===== src/rtl/spin_angle_estimator_if.sv =====
// Sensor-to-panel bundle for spin_angle_estimator: raw IR pin in,
// slice index, validity pulse, lock flag and measured period out.
interface spin_angle_estimator_if #(
  parameter int NUM_SLICES   = 128,
  parameter int PERIOD_WIDTH = 24
);
  localparam int TW = $clog2(NUM_SLICES);

  logic                    ir_tripped;
  logic [TW-1:0]           theta;
  logic                    theta_valid;
  logic                    locked;
  logic [PERIOD_WIDTH-1:0] period_out;

  modport master (
    input  ir_tripped,
    output theta,
    output theta_valid,
    output locked,
    output period_out
  );

  modport slave (
    output ir_tripped,
    input  theta,
    input  theta_valid,
    input  locked,
    input  period_out
  );
endinterface


===== src/rtl/spin_angle_estimator.sv =====
// Turns the once-per-revolution IR beam-break into a slice index
// that advances every period/NUM_SLICES cycles while locked.
module spin_angle_estimator #(
  parameter int NUM_SLICES      = 128,
  parameter int PERIOD_WIDTH    = 24,
  parameter int DEBOUNCE_CYCLES = 1200,
  parameter int MIN_PERIOD      = 2400,
  parameter int MAX_PERIOD      = 12000000
) (
  input logic                    clk_in,
  input logic                    rst_in,
  spin_angle_estimator_if.master bus
);
  localparam int TW  = $clog2(NUM_SLICES);
  localparam int PW  = PERIOD_WIDTH;
  localparam int SLW = PW - TW;
  localparam int LW  = $clog2(DEBOUNCE_CYCLES + 2);

  localparam logic [PW-1:0] MIN_P = PW'(MIN_PERIOD);
  localparam logic [PW-1:0] MAX_P = PW'(MAX_PERIOD);
  localparam logic [LW-1:0] DEB   = LW'(DEBOUNCE_CYCLES);
  localparam logic [TW-1:0] LAST  = TW'(NUM_SLICES - 1);

  typedef enum logic [1:0] {
    UNLOCKED,
    MEASURE,
    TRACKING
  } state_e;

  state_e state_q, state_d;

  logic          s1_q, s2_q, s3_q, edge_q;
  logic [2:0]    fill_q;
  logic [LW-1:0] lock_q, lock_d;
  logic [PW-1:0] cnt_q, cnt_d;
  logic [PW-1:0] period_q, period_d;
  logic [SLW-1:0] slice_q, slice_d;
  logic [SLW-1:0] sc_q, sc_d;
  logic [TW-1:0] theta_q, theta_d;
  logic          tv_q, tv_d;
  logic          locked_q, locked_d;

  logic acc, long_p, at_max, bound, relock;

  // fill_q marks when s3_q holds a real pin sample, so a pin
  // held high across reset release never looks like a new edge
  always_ff @(posedge clk_in or posedge rst_in) begin
    if (rst_in) begin
      s1_q   <= 1'b0;
      s2_q   <= 1'b0;
      s3_q   <= 1'b0;
      fill_q <= '0;
      edge_q <= 1'b0;
    end else begin
      s1_q   <= bus.ir_tripped;
      s2_q   <= s1_q;
      s3_q   <= s2_q;
      fill_q <= {fill_q[1:0], 1'b1};
      edge_q <= s2_q & ~s3_q & fill_q[2];
    end
  end

  always_ff @(posedge clk_in or posedge rst_in) begin
    if (rst_in) begin
      state_q  <= UNLOCKED;
      lock_q   <= '0;
      cnt_q    <= '0;
      period_q <= '0;
      slice_q  <= '0;
      sc_q     <= '0;
      theta_q  <= '0;
      tv_q     <= 1'b0;
      locked_q <= 1'b0;
    end else begin
      state_q  <= state_d;
      lock_q   <= lock_d;
      cnt_q    <= cnt_d;
      period_q <= period_d;
      slice_q  <= slice_d;
      sc_q     <= sc_d;
      theta_q  <= theta_d;
      tv_q     <= tv_d;
      locked_q <= locked_d;
    end
  end

  always_comb begin
    state_d  = state_q;
    period_d = period_q;
    slice_d  = slice_q;
    sc_d     = sc_q;
    theta_d  = theta_q;
    tv_d     = 1'b0;

    acc    = edge_q && (lock_q == '0);
    long_p = cnt_q >= MIN_P;
    at_max = cnt_q == MAX_P;
    bound  = sc_q == (slice_q - SLW'(1));
    relock = acc && long_p && (state_q != UNLOCKED);

    if (acc) begin
      lock_d = DEB;
    end else if (lock_q != '0) begin
      lock_d = lock_q - LW'(1);
    end else begin
      lock_d = lock_q;
    end

    cnt_d = at_max ? cnt_q : cnt_q + PW'(1);

    // a good edge wins over a coincident slice boundary or timeout
    if (relock) begin
      state_d  = TRACKING;
      cnt_d    = PW'(1);
      period_d = cnt_q;
      slice_d  = cnt_q[PW-1:TW];
      sc_d     = '0;
      theta_d  = '0;
      tv_d     = 1'b1;
    end else begin
      unique case (state_q)
        UNLOCKED: begin
          if (acc) begin
            state_d = MEASURE;
            cnt_d   = PW'(1);
          end
        end
        MEASURE: begin
          if (at_max) state_d = UNLOCKED;
        end
        TRACKING: begin
          if (at_max) begin
            state_d = UNLOCKED;
            theta_d = '0;
            sc_d    = '0;
          end else if (bound) begin
            sc_d = '0;
            if (theta_q != LAST) begin
              theta_d = theta_q + TW'(1);
              tv_d    = 1'b1;
            end
          end else begin
            sc_d = sc_q + SLW'(1);
          end
        end
        default: state_d = UNLOCKED;
      endcase
    end

    locked_d = state_d == TRACKING;
  end

  assign bus.theta       = theta_q;
  assign bus.theta_valid = tv_q;
  assign bus.locked      = locked_q;
  assign bus.period_out  = period_q;
endmodule


===== src/flat_wrapper.sv =====
// flat-port wrapper written by rule: the top's interface ports become plain ports
module spin_angle_estimator_flat 
#(
  parameter int NUM_SLICES      = 128,
  parameter int PERIOD_WIDTH    = 24,
  parameter int DEBOUNCE_CYCLES = 1200,
  parameter int MIN_PERIOD      = 2400,
  parameter int MAX_PERIOD      = 12000000
)
  (clk_in, rst_in, bus_ir_tripped, bus_theta, bus_theta_valid, bus_locked, bus_period_out);
  spin_angle_estimator_if #(.NUM_SLICES(NUM_SLICES), .PERIOD_WIDTH(PERIOD_WIDTH)) bus_i ();
  input logic clk_in;
  input logic rst_in;
  input wire logic [$bits(bus_i.ir_tripped)-1:0] bus_ir_tripped;
  output wire logic [$bits(bus_i.theta)-1:0] bus_theta;
  output wire logic [$bits(bus_i.theta_valid)-1:0] bus_theta_valid;
  output wire logic [$bits(bus_i.locked)-1:0] bus_locked;
  output wire logic [$bits(bus_i.period_out)-1:0] bus_period_out;
  assign bus_i.ir_tripped = bus_ir_tripped;
  assign bus_theta = bus_i.theta;
  assign bus_theta_valid = bus_i.theta_valid;
  assign bus_locked = bus_i.locked;
  assign bus_period_out = bus_i.period_out;
  spin_angle_estimator #(.NUM_SLICES(NUM_SLICES), .PERIOD_WIDTH(PERIOD_WIDTH), .DEBOUNCE_CYCLES(DEBOUNCE_CYCLES), .MIN_PERIOD(MIN_PERIOD), .MAX_PERIOD(MAX_PERIOD)) u_core (.clk_in(clk_in), .rst_in(rst_in), .bus(bus_i));
endmodule

===== config.mk =====
export PLATFORM = asap7
export DESIGN_NAME = spin_angle_estimator_flat
export DESIGN_NICKNAME = d
export VERILOG_FILES = /design/src/rtl/spin_angle_estimator_if.sv /design/src/rtl/spin_angle_estimator.sv /design/src/flat_wrapper.sv
export SDC_FILE = /design/constraint.sdc
export NUM_CORES = 1
export LEC_CHECK = 0
export BUFFER_PORTS_ARGS = -buffer_cell BUFx2_ASAP7_75t_R
export CAP_MARGIN = 20
export CORE_UTILIZATION = 40
export CORNER = BC
export CTS_BUF_LIST = BUFx8_ASAP7_75t_R
export DETAILED_ROUTE_END_ITERATION = 10
export SLEW_MARGIN = 20
export SYNTH_ARGS = -nofsm -noshare
export SYNTH_HDL_FRONTEND = slang
export SYNTH_SLANG_ARGS = --single-unit
export TNS_END_PERCENT = 30

===== constraint.sdc =====
# times in ps, capacitances in fF
create_clock -name clk_in -period 325 [get_ports clk_in]
set_input_delay 81.25 -clock clk_in [delete_from_list [all_inputs] [get_ports clk_in]]
set_output_delay 81.25 -clock clk_in [all_outputs]
set_load 2 [all_outputs]

# --- Yosys cells after proc, flatten, opt, wreduce, memory -nomap -nowiden ---
# Index checks and enable logic that the tools add are counted.
totals:
  register_bits: 111
  input_bits: 3
  out_inout_bits: 33
  elab_cells: 66
classes:
  n_addsub: 5
  order_cmp: 1
  eq_ne: 6
  mux: 24
  n_bitwise: 3
  n_reduce_logical: 13
op_table:
  columns: ["operator", "count"]
  rows:
  - ["two-way mux 24 bit", 4]
  - ["two-way mux 17 bit", 4]
  - ["two-way mux 7 bit", 5]
  - ["adder 24 x 1 -> 24 bit (second input constant)", 1]
  - ["== test 24 bit (second input constant)", 1]
  - [">= comparator 24 x 12 -> 1 bit (second input constant)", 1]
  - ["two-way mux 11 bit", 2]
  - ["adder 17 x 1 -> 17 bit (second input constant)", 1]
  - ["== test 17 bit", 1]
  - ["subtractor 17 x 1 -> 17 bit (second input constant)", 1]
  - ["zero test 11 bit", 1]
  - ["nonzero test 11 bit", 1]
  - ["subtractor 11 x 1 -> 11 bit (second input constant)", 1]
  - ["adder 7 x 1 -> 7 bit (second input constant)", 1]
  - ["!= test 7 bit (second input constant)", 1]
  - ["two-way mux 2 bit", 3]
  - ["nonzero test 2 bit", 3]
  - ["nonzero test 3 bit", 2]
  - ["two-way mux 1 bit", 5]
  - ["== test 2 bit (second input constant)", 2]
  - ["case mux 2 bit (2 select lines)", 1]
  - ["logical AND 1 bit", 3]
  - ["AND reduction 3 bit", 1]
  - ["AND 1 bit", 2]
  - ["other kinds (4)", 4]

# --- Logic depth before layout (Yosys ltp) ---
# Gate-level depths: netlist (run 1).
logic_depth:
  depth_word: 6
  ltp_mapped: 11
  mapped_depth_nobuf: 8

# --- Worst setup path before layout (run 1) ---
# No wires, ideal clock.
synth_path:
  kind: "reg-to-reg"
  from: "register u_core.cnt_q[1]"
  to: "register u_core.cnt_q[23]"
  setup_time_ps: 14.6
  t_arrival_ps: 301.5
  required_ps: 310.4
  path_slack_ps: 9.0
  path_stages_with_launch: 9
  path_buffers: 0
  period_less_slack_ps: 316.0
  cell_sequence: "DFFASRHQNx1 -> OR5x2 -> OR4x2 -> OR4x2 -> OR3x2 -> OR3x2 -> OR4x2 -> XNOR2x1 -> AND2x4"
synth_via:
  elab_chain_len: 5
  word_cells_on_any_way: 9
  cone_classes: "add/sub: 1; order compare: 1; eq/ne: 1; mux: 4; reduce/logical: 2"
synth_lines:
  columns: ["item", "line", "text"]
  rows:
  - ["start, declared", "spin_angle_estimator.sv:35", "logic [PW-1:0] cnt_q, cnt_d;"]
  - ["start signal, assigned", "spin_angle_estimator.sv:77", "cnt_q <= cnt_d;"]
  - ["adder 24 x 1 -> 24 bit / == test 24 bit (equally long branches)", "spin_angle_estimator.sv:109, spin_angle_estimator.sv:97", null]
  - ["two-way mux 24 bit", "spin_angle_estimator.sv:109", "cnt_d = at_max ? cnt_q : cnt_q + PW'(1);"]
  - ["two-way mux 24 bit", "spin_angle_estimator.sv:123", "if (acc) begin"]
  - ["two-way mux 24 bit", "spin_angle_estimator.sv:121", "unique case (state_q)"]
  - ["two-way mux 24 bit *", "spin_angle_estimator.sv:112", "if (relock) begin"]
  - ["named net u_core.cnt_d[23]", "spin_angle_estimator.sv:35", null]
# The timed path passes the listed nets; every way through them passes the cells marked *.
# A chain may end at the register's enable or synchronous reset.

# --- Worst setup path after layout (run 1) ---
layout_path:
  from: "register u_core.slice_q[2]"
  to: "register u_core.sc_q[8]"
layout_via:
  elab_chain_len: 6
layout_lines:
  columns: ["item", "line", "text"]
  rows:
  - ["start, declared", "spin_angle_estimator.sv:37", "logic [SLW-1:0] slice_q, slice_d;"]
  - ["start signal, assigned", "spin_angle_estimator.sv:79", "slice_q <= slice_d;"]
  - ["subtractor 17 x 1 -> 17 bit", "spin_angle_estimator.sv:98", "bound = sc_q == (slice_q - SLW'(1));"]
  - ["== test 17 bit", "spin_angle_estimator.sv:98", null]
  - ["two-way mux 17 bit", "spin_angle_estimator.sv:136", "end else if (bound) begin"]
  - ["two-way mux 17 bit", "spin_angle_estimator.sv:132", "if (at_max) begin"]
  - ["two-way mux 17 bit", "spin_angle_estimator.sv:121", null]
  - ["two-way mux 17 bit", "spin_angle_estimator.sv:112", null]
  - ["end signal, assigned", "spin_angle_estimator.sv:70", "sc_q <= '0;"]
  - ["end signal, assigned", "spin_angle_estimator.sv:80", "sc_q <= sc_d;"]
  - ["end, declared", "spin_angle_estimator.sv:38", "logic [SLW-1:0] sc_q, sc_d;"]
# Every way passes these cells. The select of a mux whose other input is x is not followed.

==> impl_metrics.json, run 1 <==
{
  "status": "finished, final reports clean",
  "ctsResizeCount": 0,
  "synth_top_area_frac": 0.4693,
  "gp_congestion": 0.5578,
  "slew_headroom": 0.5742,
  "nets": 646,
  "required_ps": 353,
  "routed-wl-m3_um": 715,
  "synthTopCellsByCount": "93 x DFFASRHQNx1, 56 x INVx1, 44 x NAND2x1",
  "ys_async_sr_fraction": 1.000,
  "cpMostUsedCell": "AND5x1",
  "cp-endpoint": "u_core.sc_q[8]$_DFFE_PP0P_",
  "die_x_um": 15.70,
  "worst-path-buf-inv": 0,
  "yosysTopAreaCell": "DFFASRHQNx1",
  "slew_viol_final": 0,
  "crit_path_end_kind": "flop",
  "p_leak_nw": 47.75,
  "peakVddDrop_mv": 3.022,
  "crit_fanout": 10,
  "hold_class": "reg -> reg",
  "cts_tree": "done",
  "grt_max_degree": 41,
  "synth_top_flop_cell": "DFFASRHQNx1",
  "synth_fa_ha_area_frac": 0,
  "wl_m2_um": 575,
  "ant_nets": 0,
  "rsz0062_at_grt": "no",
  "critPathMaxStageDelay_ps": 53,
  "io_pins": 36,
  "route.detailed.drc": 0,
  "cp_slowest_cell": "DFFASRHQNx1",
  "hold_viol": 0,
  "clock_latency_ps": 44,
  "synth-simple-area-share": 0.2541,
  "overflow": 0,
  "grt_usage": 0.07288,
  "dp_cells": 732,
  "via_per_inst": 6.741,
  "yosys.area_share.xor_xnor": 0.09414,
  "chipHeight_um": 15.70,
  "synth_area_um2": 75.12,
  "fin_setup_tns_ps": 0,
  "drv_cap": 0,
  "instances_no_fill": 748,
  "synth_area_per_cell_um2": 0.1496,
  "m4WireLength_um": 89,
  "routed_wl_um": 1418,
  "finalSetupViolCount": 0,
  "drive_above_1_share": 0.3164,
  "crit_chain": "AND5x2 > AND5x1 > XNOR2x2 > OA211x2 > AND5x1 > AO21x1 > NAND2x2 > AND3x1",
  "rr_endpoint": "u_core.sc_q[8]$_DFFE_PP0P_",
  "yosysMostFrequentCell": "DFFASRHQNx1",
  "syn2layout_area_growth_pct": 16.89,
  "dp_hpwl_um": 1085,
  "port-buffer-count": 35,
  "num_antenna_cells": 0,
  "start_util": 0.4073,
  "worstPathArrival_ps": 337,
  "clock-sinks": 93,
  "cts_setup_buffers": 0,
  "clk_pin_slew_ps": 14,
  "routedWlPerCell_um": 1.896,
  "critPathTopFamily": "simple AND/OR/NAND/NOR gates",
  "num_rows": 50,
  "holdWs_ps": 30.52,
  "cp-start-kind": "flop",
  "grt_pass1_vias": 4613,
  "drt_iter0_markers": 161,
  "period_share": 0.9484,
  "dieArea_um2": 246.6,
  "clock-root-buffer": "BUFx8",
  "worst_pin_slew_ps": 136.2,
  "cp.depth": 8,
  "clockBufferDepth": 2,
  "synth_compound_area_frac": 0.1285,
  "ys_warn_count": 1,
  "finalClockSkew_ps": 4.113,
  "cts_made_buffers": 9,
  "cts_hold_buf": 0,
  "period_minus_slack_ps": 308.2,
  "cts.htree.levels": 3,
  "reg2reg_from": "u_core.slice_q[2]$_DFFE_PP0P_",
  "worstRegToRegCells": 8,
  "fmax_mhz": 3244,
  "p_per_area_nw_per_um2": 10470,
  "dr.pass1.iters": 4,
  "r2r_slack_ps": 17,
  "synth_seq_cells": 93,
  "num_vias": 5042,
  "worst-setup-path-type": "reg -> reg",
  "synth_area_leaders": "DFFASRHQNx1 47%, NAND2x1 5.1%, XOR2x2 4.9%",
  "n_fill_cell": 965,
  "netlist_instances": 502,
  "crit_start": "u_core.slice_q[2]$_DFFE_PP0P_",
  "coreArea_um2": 184.4,
  "seq_area_frac_synth": 0.4693,
  "synth_comb_area_leader": "simple AND/OR/NAND/NOR gates",
  "yosysUniqueCellTypes": 37,
  "grt_pass1_wl_um": 2308
}
==> how the worst min path moves through the flow <==
stage | startpoint | end | depth (start not counted)
global placement | u_core.s1_q$_DFF_PP0_ | u_core.s2_q$_DFF_PP0_ | 1
CTS | u_core.fill_q[1]$_DFF_PP0_ | u_core.fill_q[2]$_DFF_PP0_ | 1
detailed placement | u_core.s1_q$_DFF_PP0_ | u_core.s2_q$_DFF_PP0_ | 1
floorplan | u_core.fill_q[0]$_DFF_PP0_ | u_core.fill_q[1]$_DFF_PP0_ | 1
finish | u_core.fill_q[1]$_DFF_PP0_ | u_core.fill_q[2]$_DFF_PP0_ | 1
global route | u_core.fill_q[1]$_DFF_PP0_ | u_core.fill_q[2]$_DFF_PP0_ | 1
==> metal layers <==
layer / part of all wire / vias up / track usage
M1: - / 1886 / -
M2: 0.41 / 2893 / 0.1712
M3: 0.50 / 221 / 0.1429
M4: 0.063 / 42 / 0.02004
M5: 0.027 / 0 / 0.02217
M6: 0 / 0 / 0
M7: 0 / - / 0
==> sequential cells by signal, summed over array words and instances, names as in the netlist, 3 cells and up <==
name                   cells
u_core.lock_q             11
u_core.sc_q               17
u_core.cnt_q              24
u_core.bus.period_out      7
u_core.bus.theta           7
u_core.fill_q              3
u_core.slice_q            17
==> layout make-up <==
class / count / area, um2 / share of cell area
multi-input cells: 331 / 35.87 / 0.4085
clock buffers: 10 / 1.750 / 0.01993
tie cells: 94 / 4.112 / 0.04683
well taps: 100 / 2.916 / 0.03321
repair buffers: 58 / 4.680 / 0.05330
inverters: 56 / 2.464 / 0.02806
clock inverters: 6 / 0.7582 / 0.008635
flip-flops and latches: 93 / 35.25 / 0.4015
==> power breakdown <==
group	internal, mW	switching [mW]
clock network	0.152	0.168
logic	0.125	0.0896
registers	0.342	0.0425
==> cell families after synthesis <==
group | after synthesis
flip-flops | 93
buffers and inverters | 77
XOR/XNOR | 44
AND/OR/NAND/NOR | 200
AO/OA/AOI/OAI | 87
other | 1
==> through the flow <==
step	util	setup slack (ps)	cell area, um2	power, mW
3_5_place_dp	0.4621	12.39	85.23	0.6062
6_report	0.4760	16.76	87.80	0.9193
5_1_grt	0.4760	10.34	87.80	0.9496
2_1_floorplan	-	8.960	79.18	0.5712
4_1_cts	0.4757	9.354	87.74	0.9239
3_3_place_gp	0.4621	17.18	85.23	0.6029
==> placed cells by master (no fill, tap or decap), types with 2 or more instances in the layout <==
| cell | instances |
|---|---|
| OAI22x1 | 5 |
| INVx2 | 2 |
| TIEHIx1 | 94 |
| AND3x1 | 36 |
| OA21x2 | 33 |
| OR4x2 | 3 |
| XNOR2x2 | 20 |
| INVx1 | 55 |
| NAND2x1 | 43 |
| DFFASRHQNx1 | 93 |
| AO21x1 | 15 |
| INVx3 | 2 |
| OR3x1 | 18 |
| XOR2x2 | 23 |
| BUFx6f | 2 |
| NOR2x1 | 16 |
| AND5x1 | 12 |
| BUFx8 | 10 |
| OAI21x1 | 21 |
| OR3x4 | 2 |
| NOR3x1 | 3 |
| INVx5 | 2 |
| OA211x2 | 7 |
| AND2x2 | 24 |
| OR2x2 | 9 |
| AOI211x1 | 3 |
| AND4x1 | 14 |
| BUFx3 | 21 |
| OR3x2 | 2 |
| OR4x1 | 10 |
| BUFx2 | 35 |
(Power assumes the default switching activity.)
==> run 2: changes to the inputs <==
- CORE_ASPECT_RATIO: unset -> 0.5
==> impl_metrics.json, run 2 (synthesis gave the netlist of run 1 again) <==
{
  "status": "finished, final reports clean",
  "die_x_um": 21.38,
  "via_per_inst": 6.903,
  "layout_common_cells": "94 x TIEHIx1, 93 x DFFASRHQNx1, 57 x INVx1, 44 x NAND2x1, 36 x AND3x1",
  "drive_above_1_share": 0.3085,
  "total_power_mw": 0.8922,
  "critPathTopFamily": "simple AND/OR/NAND/NOR gates",
  "clockBufferDepth": 2,
  "clock_latency_ps": 43,
  "routedWlPerCell_um": 1.980,
  "cts.htree.levels": 3,
  "grt_max_degree": 42,
  "final_util": 0.4719,
  "mostFrequentLayoutCell": "TIEHIx1",
  "grt_util_m3": 0.1321,
  "clk_pin_slew_ps": 14,
  "grt_pass1_wl_um": 2285,
  "required_ps": 353,
  "finalClockSkew_ps": 3.411,
  "dpl-instance-area_um2": 84.10,
  "ctsResizeCount": 0,
  "largest-register": "u_core.cnt_q",
  "num_antenna_cells": 0,
  "clock-root-buffer": "BUFx8",
  "grt_usage": 0.07178,
  "p_per_area_nw_per_um2": 10350,
  "start_util": 0.4112,
  "dp_cells": 699,
  "top_regs": "u_core.cnt_q x24, u_core.sc_q x17, u_core.slice_q x17",
  "drt_iter0_markers": 137,
  "top_usage_layer": "M2",
  "crit_fanout": 10,
  "worstPathArrival_ps": 342,
  "fin_setup_tns_ps": 0,
  "nets": 643,
  "fmax_mhz": 3190,
  "period_share": 0.9647,
  "port-buffer-count": 35,
  "gp_congestion": 0.5465,
  "peakVddDrop_mv": 4.014,
  "num_vias": 4936,
  "final_area_um2": 86.21,
  "critPathMaxStageDelay_ps": 52,
  "hold_viol": 0,
  "period_minus_slack_ps": 313.5,
  "num_rows": 35,
  "rsz0062_at_grt": "no",
  "io_pins": 36,
  "finalSetupViolCount": 0,
  "pre_cts_slack_ps": 15.27,
  "chipHeight_um": 11.69,
  "grt_pass1_vias": 4520,
  "cp-start-kind": "flop",
  "syn2layout_area_growth_pct": 14.77,
  "largest_register_ffs": 24,
  "crit_chain": "AND5x2 > AND5x1 > XNOR2x2 > OA211x2 > AND5x1 > AO21x1 > NAND2x1 > AND3x1",
  "layout_setup_ws_ps": 11.48,
  "instances_no_fill": 715,
  "ant_nets": 0,
  "cts_made_buffers": 9,
  "clock-sinks": 93,
  "worst-path-buf-inv": 0,
  "drv_cap": 0,
  "dp_hpwl_um": 1074,
  "dieArea_um2": 249.9,
  "p_leak_nw": 47.06,
  "worst-setup-path-type": "reg -> reg",
  "hold_class": "reg -> reg",
  "dr.pass1.iters": 3,
  "cts_hold_buf": 0,
  "overflow": 0,
  "grtUsagem2": 0.1810,
  "slew_viol_final": 0,
  "slew_headroom": 0.6029,
  "cp_slowest_cell": "DFFASRHQNx1",
  "cts_tree": "done",
  "holdWs_ps": 31.56,
  "worst_pin_slew_ps": 127.1,
  "cts_setup_buffers": 0,
  "crit_path_end_kind": "flop",
  "grt_util_m4": 0.02206,
  "routed_wl_um": 1416,
  "route.detailed.drc": 0,
  "cpMostUsedCell": "AND5x1",
  "coreArea_um2": 182.7
}
## run 2: cell types whose count changed in the layout (fill, tap and decap cells not counted), sizes merged
cell     change
INV          +1
CKINVDC      -1
BUF          -3
## run 2: per-layer routing
| layer | wire length [um] | vias up | share of wire |
|---|---|---|---|
| M5 | 37 | 0 | 0.026 |
| M2 | 635 | 2818 | 0.45 |
| M7 | 0 | - | 0 |
| M4 | 92 | 43 | 0.065 |
| M3 | 651 | 195 | 0.46 |
| M1 | - | 1880 | - |
| M6 | 0 | 0 | 0 |
## run 2: final timing paths
check                                                  end  cells past startpoint  slack [ps]                     startpoint
min in group asynchronous       u_core.cnt_q[20]$_DFF_PP0_                      2          56                         rst_in
hold reg to reg                 u_core.fill_q[1]$_DFF_PP0_                      1          32     u_core.fill_q[0]$_DFF_PP0_
setup reg to reg               u_core.sc_q[15]$_DFFE_PP0P_                      8          11  u_core.slice_q[2]$_DFFE_PP0P_
max in group asynchronous  u_core.bus.theta[1]$_DFFE_PP0P_                      3         191                         rst_in
setup / recovery               u_core.sc_q[15]$_DFFE_PP0P_                      8          11  u_core.slice_q[2]$_DFFE_PP0P_
hold / removal                  u_core.fill_q[1]$_DFF_PP0_                      1          32     u_core.fill_q[0]$_DFF_PP0_
## run 2: final cells by class
class                   instances  area, um2
repair buffers                 55      4.418
clock inverters                 6     0.3645
clock buffers                  10      1.750
inverters                      56      2.464
fillers                       968      96.48
well taps                      70      2.041
multi-input cells             331      35.81
flip-flops and latches         93      35.25
tie cells                      94      4.112
## run 2: power breakdown
group	leakage [nW]	internal, mW	switching [mW]
Clock	1.73	0.146	0.150
Sequential	9.68	0.343	0.0468
Combinational	35.6	0.122	0.0852
==> run 3: changes to the inputs <==
- PLACE_DENSITY: unset -> 0.64
==> impl_metrics.json, run 3 (synthesis gave the netlist of run 1 again) <==
{
  "status": "finished, final reports clean",
  "cp.depth": 8,
  "hold_viol": 0,
  "routed_wl_um": 1390,
  "crit_fanout": 10,
  "p_sw_frac": 0.3262,
  "grt_pass1_wl_um": 2236,
  "worstRegToRegCells": 8,
  "clock_power_share": 0.333,
  "dp_cells": 700,
  "grt_max_degree": 47,
  "grt_usage": 0.06960,
  "io_pins": 36,
  "route.detailed.drc": 0,
  "layout_setup_ws_ps": 9.692,
  "p_per_area_nw_per_um2": 10340,
  "die_x_um": 21.38,
  "hold_class": "reg -> reg",
  "fin_setup_tns_ps": 0,
  "coreArea_um2": 182.7,
  "largest-register": "u_core.cnt_q",
  "gp_congestion": 0.5568,
  "p_comb_frac": 0.231,
  "cpMostUsedCell": "AND5x1",
  "critPathTopFamily": "simple AND/OR/NAND/NOR gates",
  "fmax_mhz": 3172,
  "clock_latency_ps": 43,
  "routedWlPerCell_um": 1.941,
  "largest_register_ffs": 24,
  "dr.pass1.iters": 4,
  "clockBufferDepth": 2,
  "holdPathStages": 1,
  "finalSetupViolCount": 0,
  "clk_pin_slew_ps": 14,
  "required_ps": 354,
  "via_per_inst": 7.004,
  "clock-root-buffer": "BUFx8",
  "dieArea_um2": 249.9,
  "critPathMaxStageDelay_ps": 52,
  "grt_pass1_vias": 4450,
  "crit_chain": "AND5x2 > AND5x1 > XNOR2x2 > OA211x2 > AND5x1 > AO21x1 > NAND2x1 > AND3x1",
  "drive_above_1_share": 0.3096,
  "num_vias": 5015,
  "layout_common_cells": "94 x TIEHIx1, 93 x DFFASRHQNx1, 57 x INVx1, 44 x NAND2x1, 36 x AND3x1",
  "top_regs": "u_core.cnt_q x24, u_core.sc_q x17, u_core.slice_q x17",
  "num_rows": 35,
  "slew_viol_final": 0,
  "cts_tree": "done",
  "mostFrequentLayoutCell": "TIEHIx1",
  "p_leak_nw": 47.26,
  "nets": 644,
  "worstPathArrival_ps": 345,
  "cts_setup_buffers": 0,
  "rsz0062_at_grt": "no",
  "intPower_mw": 0.6011,
  "drv_cap": 0,
  "num_antenna_cells": 0,
  "period_share": 0.9702,
  "worst-setup-path-type": "reg -> reg",
  "period_minus_slack_ps": 315.3,
  "ant_nets": 0,
  "pre_cts_slack_ps": 13.82,
  "dp_hpwl_um": 1054,
  "drt_iter0_markers": 138,
  "seqPwrFrac": 0.436,
  "cts.htree.levels": 3,
  "cp_slowest_cell": "DFFASRHQNx1",
  "p_switching_mw": 0.2910,
  "cts_made_buffers": 9,
  "slew_headroom": 0.7379,
  "ctsResizeCount": 0,
  "chipHeight_um": 11.69,
  "overflow": 0,
  "cts_hold_buf": 0,
  "peakVddDrop_mv": 3.288,
  "worst-path-buf-inv": 0,
  "instances_no_fill": 716,
  "finalClockSkew_ps": 3.941,
  "port-buffer-count": 35,
  "clock-sinks": 93,
  "crit_path_end_kind": "flop",
  "cp-start-kind": "flop",
  "syn2layout_area_growth_pct": 14.87,
  "start_util": 0.4112,
  "worst_pin_slew_ps": 83.86
}
[run 3: cell count changes in the layout (fill, tap and decap cells not counted), sizes merged]
cell,change
INV,+1
[run 3: worst paths after layout]
path	startpoint	to	slack (ps)
min in group asynchronous	rst_in	u_core.fill_q[0]$_DFF_PP0_	53
hold reg to reg	u_core.fill_q[0]$_DFF_PP0_	u_core.fill_q[1]$_DFF_PP0_	30
hold / removal	u_core.fill_q[0]$_DFF_PP0_	u_core.fill_q[1]$_DFF_PP0_	30
setup / recovery	u_core.slice_q[2]$_DFFE_PP0P_	u_core.sc_q[8]$_DFFE_PP0P_	10
max in group asynchronous	rst_in	u_core.sc_q[0]$_DFFE_PP0P_	200
setup reg to reg	u_core.slice_q[2]$_DFFE_PP0P_	u_core.sc_q[8]$_DFFE_PP0P_	10
[run 3: cell type report]
type	count	area, um2
Tie cell	94	4.112
Sequential cell	93	35.25
Timing Repair Buffer	56	4.505
Clock buffer	9	1.575
Inverter	56	2.464
Clock inverter	7	0.5249
Fill cell	963	96.40
Tap cell	70	2.041
Multi-Input combinational cell	331	35.81
[run 3: per-layer routing]
layer | GRT usage | wire length [um] | vias up
M7 | 0 | 0 | -
M6 | 0 | 0 | 0
M5 | 0.01425 | 30 | 0
M4 | 0.01957 | 105 | 39
M3 | 0.1336 | 666 | 256
M2 | 0.1730 | 587 | 2838
M1 | - | - | 1882
[run 3: power by group through the flow]
stage               Combinational (mW)  Clock, mW  Sequential, mW
CTS                              0.206      0.302           0.389
global placement                 0.204          0           0.396
finish                           0.206      0.297           0.389
detailed placement               0.206          0           0.396
global route                     0.217      0.314           0.393
floorplan                        0.174          0           0.397
[run 3: through the flow]
step                hold slack, ps  power [mW]  utilization  cell area [um2]
finish                       29.75      0.8921       0.4723            86.28
global route                 30.60      0.9237       0.4723            86.28
CTS                          29.47      0.8979       0.4723            86.28
detailed placement           31.16      0.6020       0.4608            84.18
global placement             31.01      0.6001       0.4608            84.18
floorplan                    30.83      0.5712            -            79.18
[run 3: worst reg2reg max path: stages (launching register included)]
cell and delay (ps):
DFFASRHQNx1 52, AND5x2 41, AND5x1 34, XNOR2x2 26
OA211x2 26, AND5x1 24, AO21x1 32, NAND2x1 39
AND3x1 29
